**config.mk**
```make
export PLATFORM = ihp-sg13g2
export DESIGN_NAME = alu_exec_stage
export DESIGN_NICKNAME = d
export VERILOG_FILES = /design/src/rtl/alu_exec_stage_pkg.sv /design/src/rtl/alu_exec_stage_shift_unit.sv /design/src/rtl/alu_exec_stage.sv
export SDC_FILE = /design/constraint.sdc
export NUM_CORES = 1
export LEC_CHECK = 0
export ABC_AREA = 1
export BUFFER_PORTS_ARGS = -buffer_cell sg13g2_buf_2
export CORE_AREA = 22 22 225 228
export CTS_BUF_LIST = sg13g2_buf_8
export DETAILED_ROUTE_END_ITERATION = 8
export DIE_AREA = 0 0 247 250
export PLACE_DENSITY = 0.58
export SYNTH_ARGS = -nofsm -noshare
export SYNTH_HDL_FRONTEND = slang
export SYNTH_HIERARCHICAL = 1
export SYNTH_SLANG_ARGS = --single-unit
```
**constraint.sdc**
```tcl
create_clock -name clk -period 4.6 [get_ports clk]
set_input_delay 0.46 -clock clk [delete_from_list [all_inputs] [get_ports clk]]
set_output_delay 0.46 -clock clk [all_outputs]
set_load 0.005 [all_outputs]
```
**src/rtl/alu_exec_stage_pkg.sv**
```systemverilog
// Shared ALU opcode, shifter and result types for the ALU control decoder and alu_exec_stage.
// ALU_ITER_SHIFT_EN (defined elsewhere) selects the iterative shifter in alu_shift_unit.
package alu_exec_stage_pkg;

   localparam int unsigned XLEN    = 32;
   localparam int unsigned SHAMT_W = 5;

   typedef enum logic [3:0] {
      ALU_ADD  = 4'h0,
      ALU_ADDU = 4'h1,
      ALU_SUB  = 4'h2,
      ALU_SUBU = 4'h3,
      ALU_AND  = 4'h4,
      ALU_OR   = 4'h5,
      ALU_XOR  = 4'h6,
      ALU_NOR  = 4'h7,
      ALU_SLT  = 4'h8,
      ALU_SLTU = 4'h9,
      ALU_SLL  = 4'hA,
      ALU_SLLV = 4'hB,
      ALU_SRL  = 4'hC,
      ALU_SRLV = 4'hD,
      ALU_SRA  = 4'hE,
      ALU_SRAV = 4'hF
   } alu_ctrl_e;

   typedef enum logic [1:0] {
      SH_SLL = 2'd0,
      SH_SRL = 2'd1,
      SH_SRA = 2'd2
   } shift_op_e;

   typedef enum logic {
      S_IDLE  = 1'b0,
      S_SHIFT = 1'b1
   } state_e;

   typedef struct packed {
      logic [XLEN-1:0] result;
      logic            overflow;
      logic            zero;
   } alu_out_t;

   // Codes A..F are the shifts; the odd ones take their amount from src_a.
   function automatic logic is_shift(input alu_ctrl_e c);
      return c[3] & (c[2] | c[1]);
   endfunction

   function automatic logic shift_is_var(input alu_ctrl_e c);
      return c[0];
   endfunction

   function automatic shift_op_e shift_op(input alu_ctrl_e c);
      case (c)
         ALU_SLL, ALU_SLLV: return SH_SLL;
         ALU_SRL, ALU_SRLV: return SH_SRL;
         default:           return SH_SRA;
      endcase
   endfunction

endpackage

```
**src/rtl/alu_exec_stage_shift_unit.sv**
```systemverilog
// alu_shift_unit: barrel shifter by default; ALU_ITER_SHIFT_EN selects a one-bit-per-cycle shifter.
// done qualifies result; the iterative form holds its last step while hold is asserted.
module alu_shift_unit
   import alu_exec_stage_pkg::*;
(
`ifdef ALU_ITER_SHIFT_EN
   input  logic               clk,
   input  logic               rst,
   input  logic               kill,
   input  logic               hold,
`endif
   input  logic               start,
   input  shift_op_e          op,
   input  logic [SHAMT_W-1:0] amount,
   input  logic [XLEN-1:0]    operand,
   output logic               done,
   output logic [XLEN-1:0]    result
);

`ifdef ALU_ITER_SHIFT_EN
   logic [SHAMT_W-1:0] cnt_q;
   logic [XLEN-1:0]    data_q;
   shift_op_e          op_q;
   logic [XLEN-1:0]    step_c;
   logic               zero_amt_c;

   always_comb begin
      case (op_q)
         SH_SLL:  step_c = {data_q[XLEN-2:0], 1'b0};
         SH_SRL:  step_c = {1'b0, data_q[XLEN-1:1]};
         default: step_c = {data_q[XLEN-1], data_q[XLEN-1:1]};
      endcase
   end

   assign zero_amt_c = start & (amount == '0);
   assign done       = zero_amt_c | (cnt_q == SHAMT_W'(1));
   assign result     = zero_amt_c ? operand : step_c;

   // The final (cnt==1) step is taken by the consumer, so cnt parks at 1 while held.
   always_ff @(posedge clk) begin
      if (rst || kill) begin
         cnt_q  <= '0;
         data_q <= '0;
         op_q   <= SH_SLL;
      end else if (start && (amount != '0)) begin
         cnt_q  <= amount;
         data_q <= operand;
         op_q   <= op;
      end else if (cnt_q > SHAMT_W'(1)) begin
         cnt_q  <= cnt_q - SHAMT_W'(1);
         data_q <= step_c;
      end else if ((cnt_q == SHAMT_W'(1)) && !hold) begin
         cnt_q  <= '0;
      end
   end
`else
   always_comb begin
      case (op)
         SH_SLL:  result = operand << amount;
         SH_SRL:  result = operand >> amount;
         default: result = XLEN'($signed(operand) >>> amount);
      endcase
   end

   assign done = start;
`endif

endmodule

```
**src/rtl/alu_exec_stage.sv**
```systemverilog
// Execute-stage ALU with valid/ready on both sides and a one-entry output register.
// ALU_ITER_SHIFT_EN: shifts by n>=1 run through the SHIFT state, otherwise all ops take one cycle.
module alu_exec_stage
   import alu_exec_stage_pkg::*;
(
   input  logic               clk,
   input  logic               rst,
   input  logic               flush,
   input  logic               in_valid,
   output logic               in_ready,
   input  logic [3:0]         alu_ctrl,
   input  logic [XLEN-1:0]    src_a,
   input  logic [XLEN-1:0]    src_b,
   input  logic [SHAMT_W-1:0] shamt,
   output logic               out_valid,
   input  logic               out_ready,
   output logic [XLEN-1:0]    result,
   output logic               overflow,
   output logic               zero
);

   state_e          state_q;
   logic            out_valid_q;
   alu_out_t        out_q;
   alu_out_t        out_d;

   alu_ctrl_e       ctrl_c;
   logic [XLEN-1:0] sum_c;
   logic [XLEN-1:0] diff_c;
   logic [XLEN-1:0] alu_res_c;
   logic            alu_ovf_c;
   logic            is_sh_c;
   logic            free_c;
   logic            accept_c;
   logic            wr_c;
   logic            go_shift_c;
   logic            sh_start_c;
   logic            sh_done;
   logic [XLEN-1:0] sh_result;
   logic [SHAMT_W-1:0] sh_amount_c;

   assign ctrl_c   = alu_ctrl_e'(alu_ctrl);
   assign is_sh_c  = is_shift(ctrl_c);
   assign free_c   = ~out_valid_q | out_ready;
   assign in_ready = (state_q == S_IDLE) & free_c & ~flush & ~rst;
   assign accept_c = in_valid & in_ready;

   assign sum_c  = src_a + src_b;
   assign diff_c = src_a - src_b;

   // Non-shift datapath; overflow only for the signed ADD/SUB.
   always_comb begin
      alu_res_c = '0;
      alu_ovf_c = 1'b0;
      case (ctrl_c)
         ALU_ADD: begin
            alu_res_c = sum_c;
            alu_ovf_c = (src_a[XLEN-1] == src_b[XLEN-1]) & (sum_c[XLEN-1] != src_a[XLEN-1]);
         end
         ALU_ADDU: alu_res_c = sum_c;
         ALU_SUB: begin
            alu_res_c = diff_c;
            alu_ovf_c = (src_a[XLEN-1] != src_b[XLEN-1]) & (diff_c[XLEN-1] != src_a[XLEN-1]);
         end
         ALU_SUBU: alu_res_c = diff_c;
         ALU_AND:  alu_res_c = src_a & src_b;
         ALU_OR:   alu_res_c = src_a | src_b;
         ALU_XOR:  alu_res_c = src_a ^ src_b;
         ALU_NOR:  alu_res_c = ~(src_a | src_b);
         ALU_SLT:  alu_res_c = XLEN'($signed(src_a) < $signed(src_b));
         ALU_SLTU: alu_res_c = XLEN'(src_a < src_b);
         default:  alu_res_c = '0;
      endcase
   end

   assign sh_start_c  = accept_c & is_sh_c;
   assign sh_amount_c = shift_is_var(ctrl_c) ? src_a[SHAMT_W-1:0] : shamt;

   alu_shift_unit u_shift (
`ifdef ALU_ITER_SHIFT_EN
      .clk     (clk),
      .rst     (rst),
      .kill    (flush),
      .hold    (~free_c),
`endif
      .start   (sh_start_c),
      .op      (shift_op(ctrl_c)),
      .amount  (sh_amount_c),
      .operand (src_b),
      .done    (sh_done),
      .result  (sh_result)
   );

   // Output-register write: immediate ops on accept, iterative shifts once the last step is free.
   always_comb begin
      wr_c       = 1'b0;
      go_shift_c = 1'b0;
      out_d      = '{result: alu_res_c, overflow: alu_ovf_c, zero: (alu_res_c == '0)};
      if (is_sh_c || (state_q == S_SHIFT)) begin
         out_d = '{result: sh_result, overflow: 1'b0, zero: (sh_result == '0)};
      end
      if (state_q == S_IDLE) begin
         wr_c       = accept_c & (~is_sh_c | sh_done);
         go_shift_c = sh_start_c & ~sh_done;
      end else begin
         wr_c = sh_done & free_c;
      end
   end

   always_ff @(posedge clk) begin
      if (rst) begin
         state_q     <= S_IDLE;
         out_valid_q <= 1'b0;
         out_q       <= '{result: '0, overflow: 1'b0, zero: 1'b1};
      end else if (flush) begin
         state_q     <= S_IDLE;
         out_valid_q <= 1'b0;
      end else begin
         if (go_shift_c) begin
            state_q <= S_SHIFT;
         end else if ((state_q == S_SHIFT) && wr_c) begin
            state_q <= S_IDLE;
         end
         if (wr_c) begin
            out_valid_q <= 1'b1;
            out_q       <= out_d;
         end else if (out_ready) begin
            out_valid_q <= 1'b0;
         end
      end
   end

   assign out_valid = out_valid_q;
   assign result    = out_q.result;
   assign overflow  = out_q.overflow;
   assign zero      = out_q.zero;

endmodule

```
==> results, run 1 <==
- The flow ran to the end, and the final reports show no timing, DRC or antenna violations.
- The relative max-transition margin is 0.777.
- The dominant delay contributor by cell family on the critical path is simple AND/OR/NAND/NOR gates.
- The number of buffers created by CTS is 9.
- The number of tap cells added at floorplan is 0.
- The power spent charging and discharging nets is approximately 620 uW.
- In the final layout, the share of cells above drive strength 1 is 0.137.
- approximately 110 I/O pins were placed.
- The tree is rooted in a sg13g2_buf_8.
- The static leakage is approximately 1.4 uW.
- Static timing analysis puts the maximum clock frequency at 314 MHz.
- The TritonCTS clock tree is done.
- The number of max-slew violations in the final report is 0.
- The total chip power is about 1400 uW.
- The residual antenna-violating net count after detailed routing is 0.
- The most numerous cell type found on the critical path is sg13g2_nand2_2.
- For this run, the number of Yosys warnings is 4.
- A synthesized cell averages 9.49 sq um.
- Setup repair after global routing left no endpoint under its margin.
- The number of antenna diodes in the final layout is 0.
- Setup violations remaining at the end of the flow were counted as 0.
- For this design the ratio of total power to cell area is between 70 and 80 nW/um^2.
- The weighted congestion reported at the end of routability-driven placement is around 0.59.
- The max-fanout violation count is 0.
- The clock latency of the later-clocked register in the worst-skew pair is roughly 170 ps.
- Excluding fillers, the count of instances in the completed layout stands at approximately 2100.
- The path type of the worst min-delay path is flip-flop to flip-flop.
- The count of mapped cells out of synthesis is about 1900.
- The transition time at the pin with the least slew margin is approximately 560 ps.
- The clock-pin slew of the registers on the worst-case setup and hold paths is about 30 ps.
- The total of fill cells in the finished design is 2892.
- The number of hold buffers added after CTS was 0.
- The tree built by TritonCTS fans out to 36 sinks.
- The global-route usage over all layers is 0.123.
- Yosys instantiated no cell more often than sg13g2_nand2_1.
- The routed design has 58300 um of wire.
- The maximum fanout encountered on the critical timing path is 4.
- The number of iterations in the first detailed-routing pass is 4.
- Ranked by instance count, the synthesized netlist is headed by sg13g2_nand2_1, sg13g2_a21oi_1, sg13g2_nand3_1.
- The count of buffer and inverter cells on the critical path is 3.
- CTS built an H-tree with a depth of 3.
- The final HPWL from detailed placement is 50500 um.
- The number of flip-flops and latches in the synthesized netlist is 36.
- The total overflow left after global routing is 0.
- The hold violation count in the final report was 0.
- The pin count of the biggest net entering global routing is 9.
- The stage delay of the slowest cell on the critical path is around 120 ps.
- The clock passes through at most 2 buffers.
- The fraction of post-synthesis cell area in the top cell type by area is 0.176.
- The final critical-path share of the clock period is 0.692.
- Dividing the detail-routed via count by the number of cells gives between 6 and 7.
- In the detailed route, the total length drawn on Metal4 is approximately 4600 um.
- The final core utilization is 0.467.
- The count of buffers added on input and output ports is approximately 110.
- The shortest period the worst path allows is roughly 3200 ps.
- The number of remaining DRC errors is 0.
- Among all stages on the critical path, the largest delay is contributed by sg13g2_a21oi_1.
- Of the synthesized area, sequential elements account for 0.0967.
- The routed layout has between 10000 and 15000 vias.
- Sorting the synthesized cells by area gives the leading types as sg13g2_nand2_1, sg13g2_a21oi_1, sg13g2_nand3_1.
- The via count of the first global-routing pass was between 10000 and 15000.
- The number of max-capacitance violations reported is 0.
- STA puts the critical path data required time at ~4700 ps.
- The die area is between 60000 and 70000 sq um.
- IR analysis of the VDD net gives a maximum drop of 0.00385 V.
- The leading register cell type out of synthesis is sg13g2_dfrbpq_1.
- The combinational share of power is 0.539.
- The routed length on Metal3 is approximately 27000 um.
- The largest total area in the synthesized netlist belongs to sg13g2_nand2_1.
- In this run the vertical extent of the chip is roughly 250 um.
- The number of unique standard cell types used by synthesis is 38.
- Between clock sinks in the finished design, the worst skew comes to between 1.5 and 2 ps.
- The kind of launch point of the worst setup path is an input pin.
- The classification of the worst setup path is input pin to flip-flop.
- The net count reported at finish is ~2200.
- The detailed router put a total of approximately 27000 um of wire on Metal2.
- The first global-routing pass estimated about 90000 um of wire.
- The horizontal die dimension is between 200 and 250 um.
- Once the clock tree was built, the setup fixing pass inserted 0 buffers.
- After clock tree synthesis, the repair step resized 0 gates.
- The effective utilization at floorplan is 0.441.
- The worst setup path is captured at a flip-flop.
- The number of violations reported at the end of detailed-routing iteration 0 is 1117.
- Of the total power, the clock network draws 0.160.
- The number of cells in the design after placement is 2100.
- The part of the total power dissipated in sequential elements is 0.300.
- The switching part of the total power is 0.430.
- The core area is a little over 40000 sq um.
- The routed wirelength normalized by instance count is between 20 and 30 um.
- Relative to the synthesized area, the layout overhead comes to 5.77%.
- The netlist area before placement is about 18000 sq um.
- After routing, the total negative slack on setup checks comes to 0 ps.
- Row generation in the floorplan step produced 54 rows.
- The initial antenna violation count was 0.
- The cell-internal power is 820 uW.
- At the worst endpoint, the arrival time is between 3000 and 4000 ps.
==> worst paths after layout <==
kind | from | end | slack (ps) | depth (start not counted)
max | src_a[1] | zero | 1410 | 38
min | result[11] | result[11] | 300 | 2
max reg2reg | state_q | zero | 2220 | 21
min reg2reg | result[11] | result[11] | 300 | 2
==> worst min-delay path, cell delays in order (launching register included) <==
cell and delay [ps]:
sg13g2_dfrbpq_1 170, sg13g2_nand2_1 40, sg13g2_a21oi_1 60
==> registers in the layout, indices dropped and copies added, names as in the netlist <==
| register | count |
|---|---|
| result | 32 |
| zero | 1 |
| state_q | 1 |
| out_valid | 1 |
| overflow | 1 |
==> stage by stage <==
stage	hold slack [ps]	setup WS (ps)	cell area, sq um
floorplan	290	1940	18500
global placement	292	1340	19100
detailed placement	298	1320	19100
CTS	306	1490	19300
global route	323	1130	19300
finish	302	1410	19300
==> placed cells by master (no fill, tap or decap), types with 8 or more instances in the layout <==
cell type and n:
sg13g2_a21o_1 12, sg13g2_a21oi_1 240, sg13g2_a221oi_1 21, sg13g2_a22oi_1 14, sg13g2_and2_1 26, sg13g2_buf_1 118
sg13g2_buf_2 114, sg13g2_buf_8 9, sg13g2_dfrbpq_1 36, sg13g2_inv_1 189, sg13g2_inv_2 10, sg13g2_nand2_1 442
sg13g2_nand2_2 111, sg13g2_nand2b_1 30, sg13g2_nand3_1 239, sg13g2_nand3b_1 9, sg13g2_nand4_1 8, sg13g2_nor2_1 205
sg13g2_nor2_2 18, sg13g2_nor2b_1 34, sg13g2_nor2b_2 8, sg13g2_nor3_1 23, sg13g2_nor4_1 9, sg13g2_o21ai_1 114
sg13g2_tiehi 36, sg13g2_xnor2_1 12
==> metal layers <==
| metal | up-vias | GRT usage | part of all wire |
|---|---|---|---|
| Metal5 | - | 0 | 0.0043 |
| Metal1 | 6664 | - | - |
| Metal4 | 28 | 0.00264 | 0.079 |
| Metal2 | 6327 | 0.304 | 0.46 |
| Metal3 | 733 | 0.199 | 0.45 |
==> final cells by class <==
cell class	instances	area (sq um)	area share
Multi-Input combinational cell	1596	14000	0.725
Sequential cell	36	1760	0.0914
Timing Repair Buffer	232	1890	0.0980
Tie cell	36	261	0.0135
Clock buffer	9	212	0.0110
Clock inverter	4	21.8	0.00113
Inverter	200	1160	0.0600
==> power groups by stage <==
stage / Sequential [uW] / Combinational (uW) / Clock, uW
after floorplan: 436 / 553 / 0
after global placement: 436 / 748 / 0
after detailed placement: 436 / 751 / 0
after CTS: 433 / 755 / 233
after global routing: 433 / 853 / 246
final: 432 / 777 / 231
==> cells by family after synthesis <==
family	count (synthesis)	share of synthesized area
XOR/XNOR	14	0.0111
other	1	0.000398
flip-flops	36	0.0967
AND/OR/NAND/NOR	1176	0.542
AO/OA/AOI/OAI	406	0.213
buffers and inverters	289	0.136
No activity file was read; power rests on OpenSTA's default activity.
==> run 2, diff against run 1 <==
==> constraint.sdc (replaced) <==
create_clock -name clk -period 3.2 [get_ports clk]
set_input_delay 0.32 -clock clk [delete_from_list [all_inputs] [get_ports clk]]
set_output_delay 0.32 -clock clk [all_outputs]
set_load 0.005 [all_outputs]
==> run 2 against run 1 <==
Compared with the run above:
- sequential power increased by 44%
- clock-buffer cell count did not move
- register-to-register slack got worse by 1400 ps
- clock power up 45%
==> results, run 2 (synthesis gave the netlist of run 1 again) <==
- Result of the run: complete, no violations (unchanged).
- The root buffer selected by CTS was sg13g2_buf_8 (unchanged).
- The required time reported for the critical path endpoint came to 3250 ps (was 4650 ps).
- The hold violation count in the final report came to 0 (unchanged).
- The aggregate global routing overflow came to 0 (unchanged).
- The standard-cell row count is 54 (unchanged).
- The number of iterations in the first detailed-routing pass was 5 (was 4).
- The slowest cell on the critical path is sg13g2_nand3_1 (was sg13g2_a21oi_1).
- The number of vias per cell is 6.37 (was 6.51).
- The clock-pin slew of the registers on the worst-case setup and hold paths is 30 ps (about the same).
- The total chip power is 2090 uW (was 1440 uW).
- The number of tap cells added at floorplan is 0 (unchanged).
- The data arrival time of the critical path is 3010 ps (was 3240 ps).
- The weighted congestion reported at the end of routability-driven placement is 0.577 (was 0.593).
- The number of remaining DRC errors came to 0 (unchanged).
- The number of setup violations in the final report is 0 (unchanged).
- The transition time at the pin with the least slew margin is 520 ps (was 560 ps).
- The die area is 61800 sq um (unchanged).
- The clock sink total is 36 (unchanged).
- The shortest period the worst path allows is 2960 ps.
- The total of fill cells in the finished design is 2899 (was 2892).
- The number of max-slew violations in the final report is 0 (unchanged).
- The achievable clock frequency is roughly 340 MHz.
- The stage delay of the slowest cell on the critical path came to 120 ps (about the same).
- The combinational share of power is 0.543 (was 0.539).
- The die boundary height came to 250 um (unchanged).
- The relative max-transition margin came to 0.792 (was 0.777).
- The core area is 41300 sq um (unchanged).
- The number of antenna repair diodes is 0 (unchanged).
- The most frequent cell on the critical path is sg13g2_nand2_2 (unchanged).
- The proportion of power drawn by the clock network is 0.160 (about the same).
- The largest clock skew in the final design came to 1.93 ps (was 1.75 ps).
- The endpoint kind of the worst setup timing path is a flip-flop (unchanged).
- Most frequent cells in the layout: sg13g2_nand2_1, sg13g2_a21oi_1, sg13g2_nand3_1, sg13g2_nor2_1, sg13g2_inv_1 (unchanged).
- The path type of the worst min-delay path is flip-flop to flip-flop (unchanged).
- The number of I/O port buffers is 113 (unchanged).
- The static leakage is 1.38 uW (was 1.40 uW).
- The minimum setup slack in the final design is 244 ps (was 1410 ps).
- The count of hold-fix buffers inserted at cts is 0 (unchanged).
- The residual antenna-violating net count after detailed routing is 0 (unchanged).
- The overall routed net length is 58600 um (was 58300 um).
- The number of vias in the routed layout is 13600 (was 13800).
- The worst-case vdd ir drop was 0.00576 V (was 0.00385 V).
- The wire length of the first global-routing pass is 87300 um (was 88600 um).
- The power density over the cells came to 107 nW/um^2 (was 74.7 nW/um^2).
- The routed wirelength normalized by instance count is 27.4 um (was 27.6 um).
- The I/O pin total is 114 (unchanged).
- Setup repair after global routing missed its margin: no (unchanged).
- The switching part of the total power is 0.429 (was 0.430).
- The most frequent standard cell in the layout excluding fill and tap cells is sg13g2_nand2_1 (unchanged).
- The power spent charging and discharging nets is 898 uW (was 619 uW).
- The number of max-capacitance violations reported is 0 (unchanged).
- The via count of the first global-routing pass is 12900 (about the same).
- The share of post-route cells with drive strength above 1 is 0.144 (was 0.137).
- The global-route usage over all layers came to 0.122 (was 0.123).
- The net count reported at finish is 2216 (was 2189).
- The initial antenna violation count was 0 (unchanged).
- The number of flip-flops under the largest register name is 32 (unchanged).
- The aggregate negative setup slack is 0 ps (unchanged).
- The number of violations reported at the end of detailed-routing iteration 0 was 1115 (was 1117).
- The final HPWL from detailed placement is 51100 um (was 50500 um).
- The effective utilization at floorplan came to 0.441 (unchanged).
- The number of H-tree levels is 3 (unchanged).
- The largest buffer count on any clock path was 2 (unchanged).
- The TritonCTS clock tree is done (unchanged).
- The classification of the worst setup path is input pin to flip-flop (unchanged).
- The maximum fanout encountered on the critical timing path came to 4 (unchanged).
- The cell-internal power came to 1190 uW (was 820 uW).
- The pin count of the biggest net entering global routing is 9 (unchanged).
- The synthesis-to-finish area growth came to 7.39% (was 5.77%).
- The kind of launch point of the worst setup path was an input pin (unchanged).
- Dividing the final minimum period by the clock period gives 0.924.
- The max-fanout violation count is 0 (unchanged).
- The worst setup timing slack at the placement stage is 106 ps (was 1320 ps).
- The clock latency of the later-clocked register in the worst-skew pair is 170 ps (about the same).
- The horizontal die dimension is 247 um (unchanged).
- The part of the total power dissipated in sequential elements was 0.297 (was 0.300).
- The number of buffers created by CTS is 9 (unchanged).
==> run 2: metrics by stage <==
stage / cell area, sq um / hold WS (ps) / cells / util
after floorplan: 18500 / 290 / 1957 / -
after global placement: 19300 / 293 / 2127 / 0.468
after detailed placement: 19300 / 298 / 2127 / 0.468
after CTS: 19600 / 306 / 2140 / 0.473
after global routing: 19600 / 322 / 2140 / 0.474
final: 19600 / 301 / 2140 / 0.474
==> run 2: final cells by class <==
| class | count | area [sq um] | share of cell area |
|---|---|---|---|
| Sequential cell | 36 | 1760 | 0.0901 |
| Multi-Input combinational cell | 1596 | 14000 | 0.714 |
| Clock inverter | 4 | 21.8 | 0.00111 |
| Timing Repair Buffer | 259 | 2180 | 0.111 |
| Clock buffer | 9 | 212 | 0.0108 |
| Tie cell | 36 | 261 | 0.0133 |
| Inverter | 200 | 1160 | 0.0591 |
==> run 2: power by group through the flow <==
stage,Combinational [uW],Clock [uW],Sequential (uW)
final,1140,335,622
after detailed placement,1100,0,627
after floorplan,794,0,626
after global routing,1240,358,622
after CTS,1100,341,622
after global placement,1090,0,627
==> run 2: path summary, 6_finish.rpt <==
kind / slack, ps / to / cells past startpoint / from
worst max-delay path: 240 / zero / 38 / src_a[0]
worst min register to register: 300 / result[21] / 2 / result[21]
worst min-delay path: 300 / result[21] / 2 / result[21]
worst max register to register: 790 / zero / 21 / state_q
==> run 2: critical path: cells and delay by family <==
family	cells	cell delay (ps)
AO/OA/AOI/OAI	1	110
AND/OR/NAND/NOR	34	2400
buffers and inverters	3	190
==> run 2: repair_timing <==
action,CTS,global route
setup endpoints to repair,0,1
resized for setup,0,2
setup buffers,0,0
==> run 2: routing by layer <==
layer / global-route usage / vias to the layer above / wire length [um]
Metal1: - / 6719 / -
Metal2: 0.300 / 6221 / 27100
Metal3: 0.194 / 674 / 26300
Metal4: 0.00699 / 21 / 4910
Metal5: 0 / - / 233
==> run 3, diff against run 2 <==
--- a/config.mk
+++ b/config.mk
@@ -7,11 +7,11 @@
 export LEC_CHECK = 0
 export ABC_AREA = 1
 export BUFFER_PORTS_ARGS = -buffer_cell sg13g2_buf_2
-export CORE_AREA = 22 22 225 228
+export CORE_AREA = 22 22 214 217
 export CTS_BUF_LIST = sg13g2_buf_8
 export DETAILED_ROUTE_END_ITERATION = 8
-export DIE_AREA = 0 0 247 250
-export PLACE_DENSITY = 0.58
+export DIE_AREA = 0 0 236 239
+export PLACE_DENSITY = 0.64
 export SYNTH_ARGS = -nofsm -noshare
 export SYNTH_HDL_FRONTEND = slang
 export SYNTH_HIERARCHICAL = 1
==> run 3 against run 2 <==
Compared with the run above:
- sequential share of layout area is essentially flat
- clock-buffer cell count stayed put
- flip-flop and latch count is the same
- cell count down 0.42%
- worst setup slack improved by 33 ps
- routed wire length down 1.7%
- worst hold slack improved by 1.0 ps
- first-iteration DRC count rose by 1.5%
- clock power about the same
- die area shrank 8.7%
- clock skew increased by 0.71 ps
- largest power group unchanged
==> results, run 3 (synthesis gave the netlist of run 1 again) <==
- Result of the run: complete, no violations (unchanged).
- The kind of launch point of the worst setup path was an input pin (unchanged).
- The required time reported for the critical path endpoint came to 3250 ps (about the same).
- The final non-filler cell total is 2131 (was 2140).
- The worst hold path cell count was 2 (unchanged).
- The number of iterations in the first detailed-routing pass came to 5 (unchanged).
- The number of vias per cell is 6.49 (was 6.37).
- The relative max-transition margin is 0.792 (about the same).
- The routed wirelength normalized by instance count is 27.0 um (was 27.4 um).
- The number of setup violations in the final report is 0 (unchanged).
- The core area is 36900 sq um (was 41300 sq um).
- The final critical-path share of the clock period is 0.914 (was 0.924).
- The die boundary height came to 239 um (was 250 um).
- The number of cells in the design after placement is 2117 (was 2127).
- The post-route Metal2 wirelength is 25000 um (was 27100 um).
- The net count reported at finish came to 2207 (was 2216).
- The pin count of the biggest net entering global routing was 9 (unchanged).
- The effective utilization at floorplan is 0.494 (was 0.441).
- The transition time at the pin with the least slew margin is 523 ps (was 520 ps).
- The final HPWL from detailed placement is 49800 um (was 51100 um).
- The shortest period the worst path allows is 2920 ps (was 2960 ps).
- The aggregate negative setup slack is 0 ps (unchanged).
- The number of H-tree levels is 3 (unchanged).
- The routed length on Metal3 is 25600 um (was 26300 um).
- The data arrival time of the critical path came to 2980 ps (was 3010 ps).
- The number of max-capacitance violations reported came to 0 (unchanged).
- The wire length of the first global-routing pass came to 87000 um (was 87300 um).
- The aggregate global routing overflow came to 0 (unchanged).
- The die area was 56400 sq um (was 61800 sq um).
- The minimum setup slack in the final design came to 276 ps (was 244 ps).
- The part of the total power dissipated in sequential elements is 0.299 (was 0.297).
- The path type of the worst min-delay path is flip-flop to flip-flop (unchanged).
- The hold violation count in the final report came to 0 (unchanged).
- The largest buffer count on any clock path is 2 (unchanged).
- The slowest cell on the critical path is sg13g2_nor2_1 (was sg13g2_nand3_1).
- The via count of the first global-routing pass is 13000 (was 12900).
- Most frequent cells in the layout: sg13g2_nand2_1, sg13g2_a21oi_1, sg13g2_nand3_1, sg13g2_nor2_1, sg13g2_inv_1 (unchanged).
- The dominant delay contributor by cell family on the critical path is simple AND/OR/NAND/NOR gates (unchanged).
- The stage delay of the slowest cell on the critical path was 120 ps (about the same).
- The TritonCTS clock tree was done (unchanged).
- The worst setup timing slack at the placement stage is 81.7 ps (was 106 ps).
- The worst reg2reg path depth was 21 (unchanged).
- The horizontal die dimension is 236 um (was 247 um).
- The I/O pin total is 114 (unchanged).
- The classification of the worst setup path is input pin to flip-flop (unchanged).
- The endpoint kind of the worst setup timing path is a flip-flop (unchanged).
- The clock-pin slew of the registers on the worst-case setup and hold paths is 30 ps (about the same).
- The number of tap cells added at floorplan is 0 (unchanged).
- The initial antenna violation count came to 0 (unchanged).
- The critical hold path startpoint is result[22] (was result[21]).
- The share of post-route cells with drive strength above 1 came to 0.143 (was 0.144).
- The residual antenna-violating net count after detailed routing was 0 (unchanged).
- The global-route usage over all layers is 0.132 (was 0.122).
- The number of remaining DRC errors came to 0 (unchanged).
- The most frequent cell on the critical path is sg13g2_nand2_2 (unchanged).
- The highest routed metal layer is Metal5 (unchanged).
- The number of violations reported at the end of detailed-routing iteration 0 was 1132 (was 1115).
- The number of vias in the routed layout is 13800 (was 13600).
- The synthesis-to-finish area growth is 6.87% (was 7.39%).
- The count of buffer and inverter cells on the critical path came to 1 (was 3).
- The number of max-slew violations in the final report is 0 (unchanged).
- The power density over the cells was 107 nW/um^2 (about the same).
- The maximum fanout encountered on the critical timing path is 6 (was 4).
- The static leakage came to 1.12 uW (was 1.38 uW).
- The switching part of the total power is 0.428 (was 0.429).
- The max-fanout violation count is 0 (unchanged).
- The clock sink total is 36 (unchanged).
- The number of I/O port buffers is 113 (unchanged).
- The standard-cell row count is 51 (was 54).
- The most frequent standard cell in the layout excluding fill and tap cells is sg13g2_nand2_1 (unchanged).
- The largest clock skew in the final design came to 2.64 ps (was 1.93 ps).
- The count of hold-fix buffers inserted at cts is 0 (unchanged).
- The worst-case vdd ir drop is 0.00370 V (was 0.00576 V).
- The number of buffers created by CTS is 9 (unchanged).
- The capture endpoint of the worst hold path is result[22] (was result[21]).
- The total chip power is 2080 uW (was 2090 uW).
- The routed length on Metal4 is 6680 um (was 4910 um).
- The weighted congestion reported at the end of routability-driven placement is 0.608 (was 0.577).
- Setup repair after global routing missed its margin: no (unchanged).
- The root buffer selected by CTS is sg13g2_buf_8 (unchanged).
- The combinational share of power is 0.541 (was 0.543).
- The critical register-to-register path endpoint is zero (unchanged).
- The overall routed net length is 57600 um (was 58600 um).
- The cell-internal power is 1190 uW (about the same).
- The launch instance of the worst register-to-register path is state_q (unchanged).
- The number of antenna repair diodes was 0 (unchanged).
- The achievable clock frequency is 342 MHz (was 338 MHz).
- The reg2reg setup slack was 720 ps (was 790 ps).
- The clock latency of the later-clocked register in the worst-skew pair is 170 ps (about the same).
- The proportion of power drawn by the clock network is 0.160 (about the same).
- The power spent charging and discharging nets is 890 uW (was 898 uW).
- The number of flip-flops under the largest register name was 32 (unchanged).
-- run 3: changes by cell type in the layout (fill, tap and decap cells not counted), sizes merged --
| cell | previous run | this run |
|---|---|---|
| buf | 268 | 259 |
-- run 3: area by class of cell --
class	instances	area, sq um
sequential	36	1760
multi-input combinational	1596	14000
tie	36	261
timing repair buffer	250	2080
inverter	200	1160
fill	2497	17400
clock inverter	4	21.8
clock buffer	9	212
-- run 3: metal layers --
layer,track usage,vias to the layer above
Metal1,-,6696
Metal2,0.315,6300
Metal3,0.210,799
Metal4,0.0157,28
Metal5,0.00105,-
-- run 3: per-stage QoR --
step	hold WS, ps	util	cell area, sq um
after detailed placement	298	0.521	19200
after floorplan	290	-	18500
after CTS	307	0.527	19500
final	302	0.528	19500
after global routing	315	0.528	19500
after global placement	295	0.521	19200
-- run 3: repair_timing --
item                                    4_1_cts  5_1_grt
endpoints found under the hold margin         0        0
setup buffers                                 0        1
endpoints found under the setup margin        0        1
gates resized for setup                       0        2
-- run 3: how the worst max path moves through the flow --
stage	from	end	cells after the start
floorplan	src_b[1]	zero	35
global placement	src_b[2]	zero	36
detailed placement	src_b[2]	zero	36
CTS	src_a[1]	zero	38
global route	src_b[1]	zero	30
finish	src_b[2]	zero	36
-- run 3: worst min-delay path: cells and delay by family, from the launching register on --
family	cells	cell delay [ps]
simple gates	1	40
flops	1	170
compound gates	1	50
-- run 3: power by group through the flow --
stage	registers, uW	logic [uW]	clock network (uW)
final	622	1130	332
after global routing	622	1230	359
after CTS	622	1090	338
after detailed placement	627	1090	0
after global placement	627	1070	0
after floorplan	626	794	0
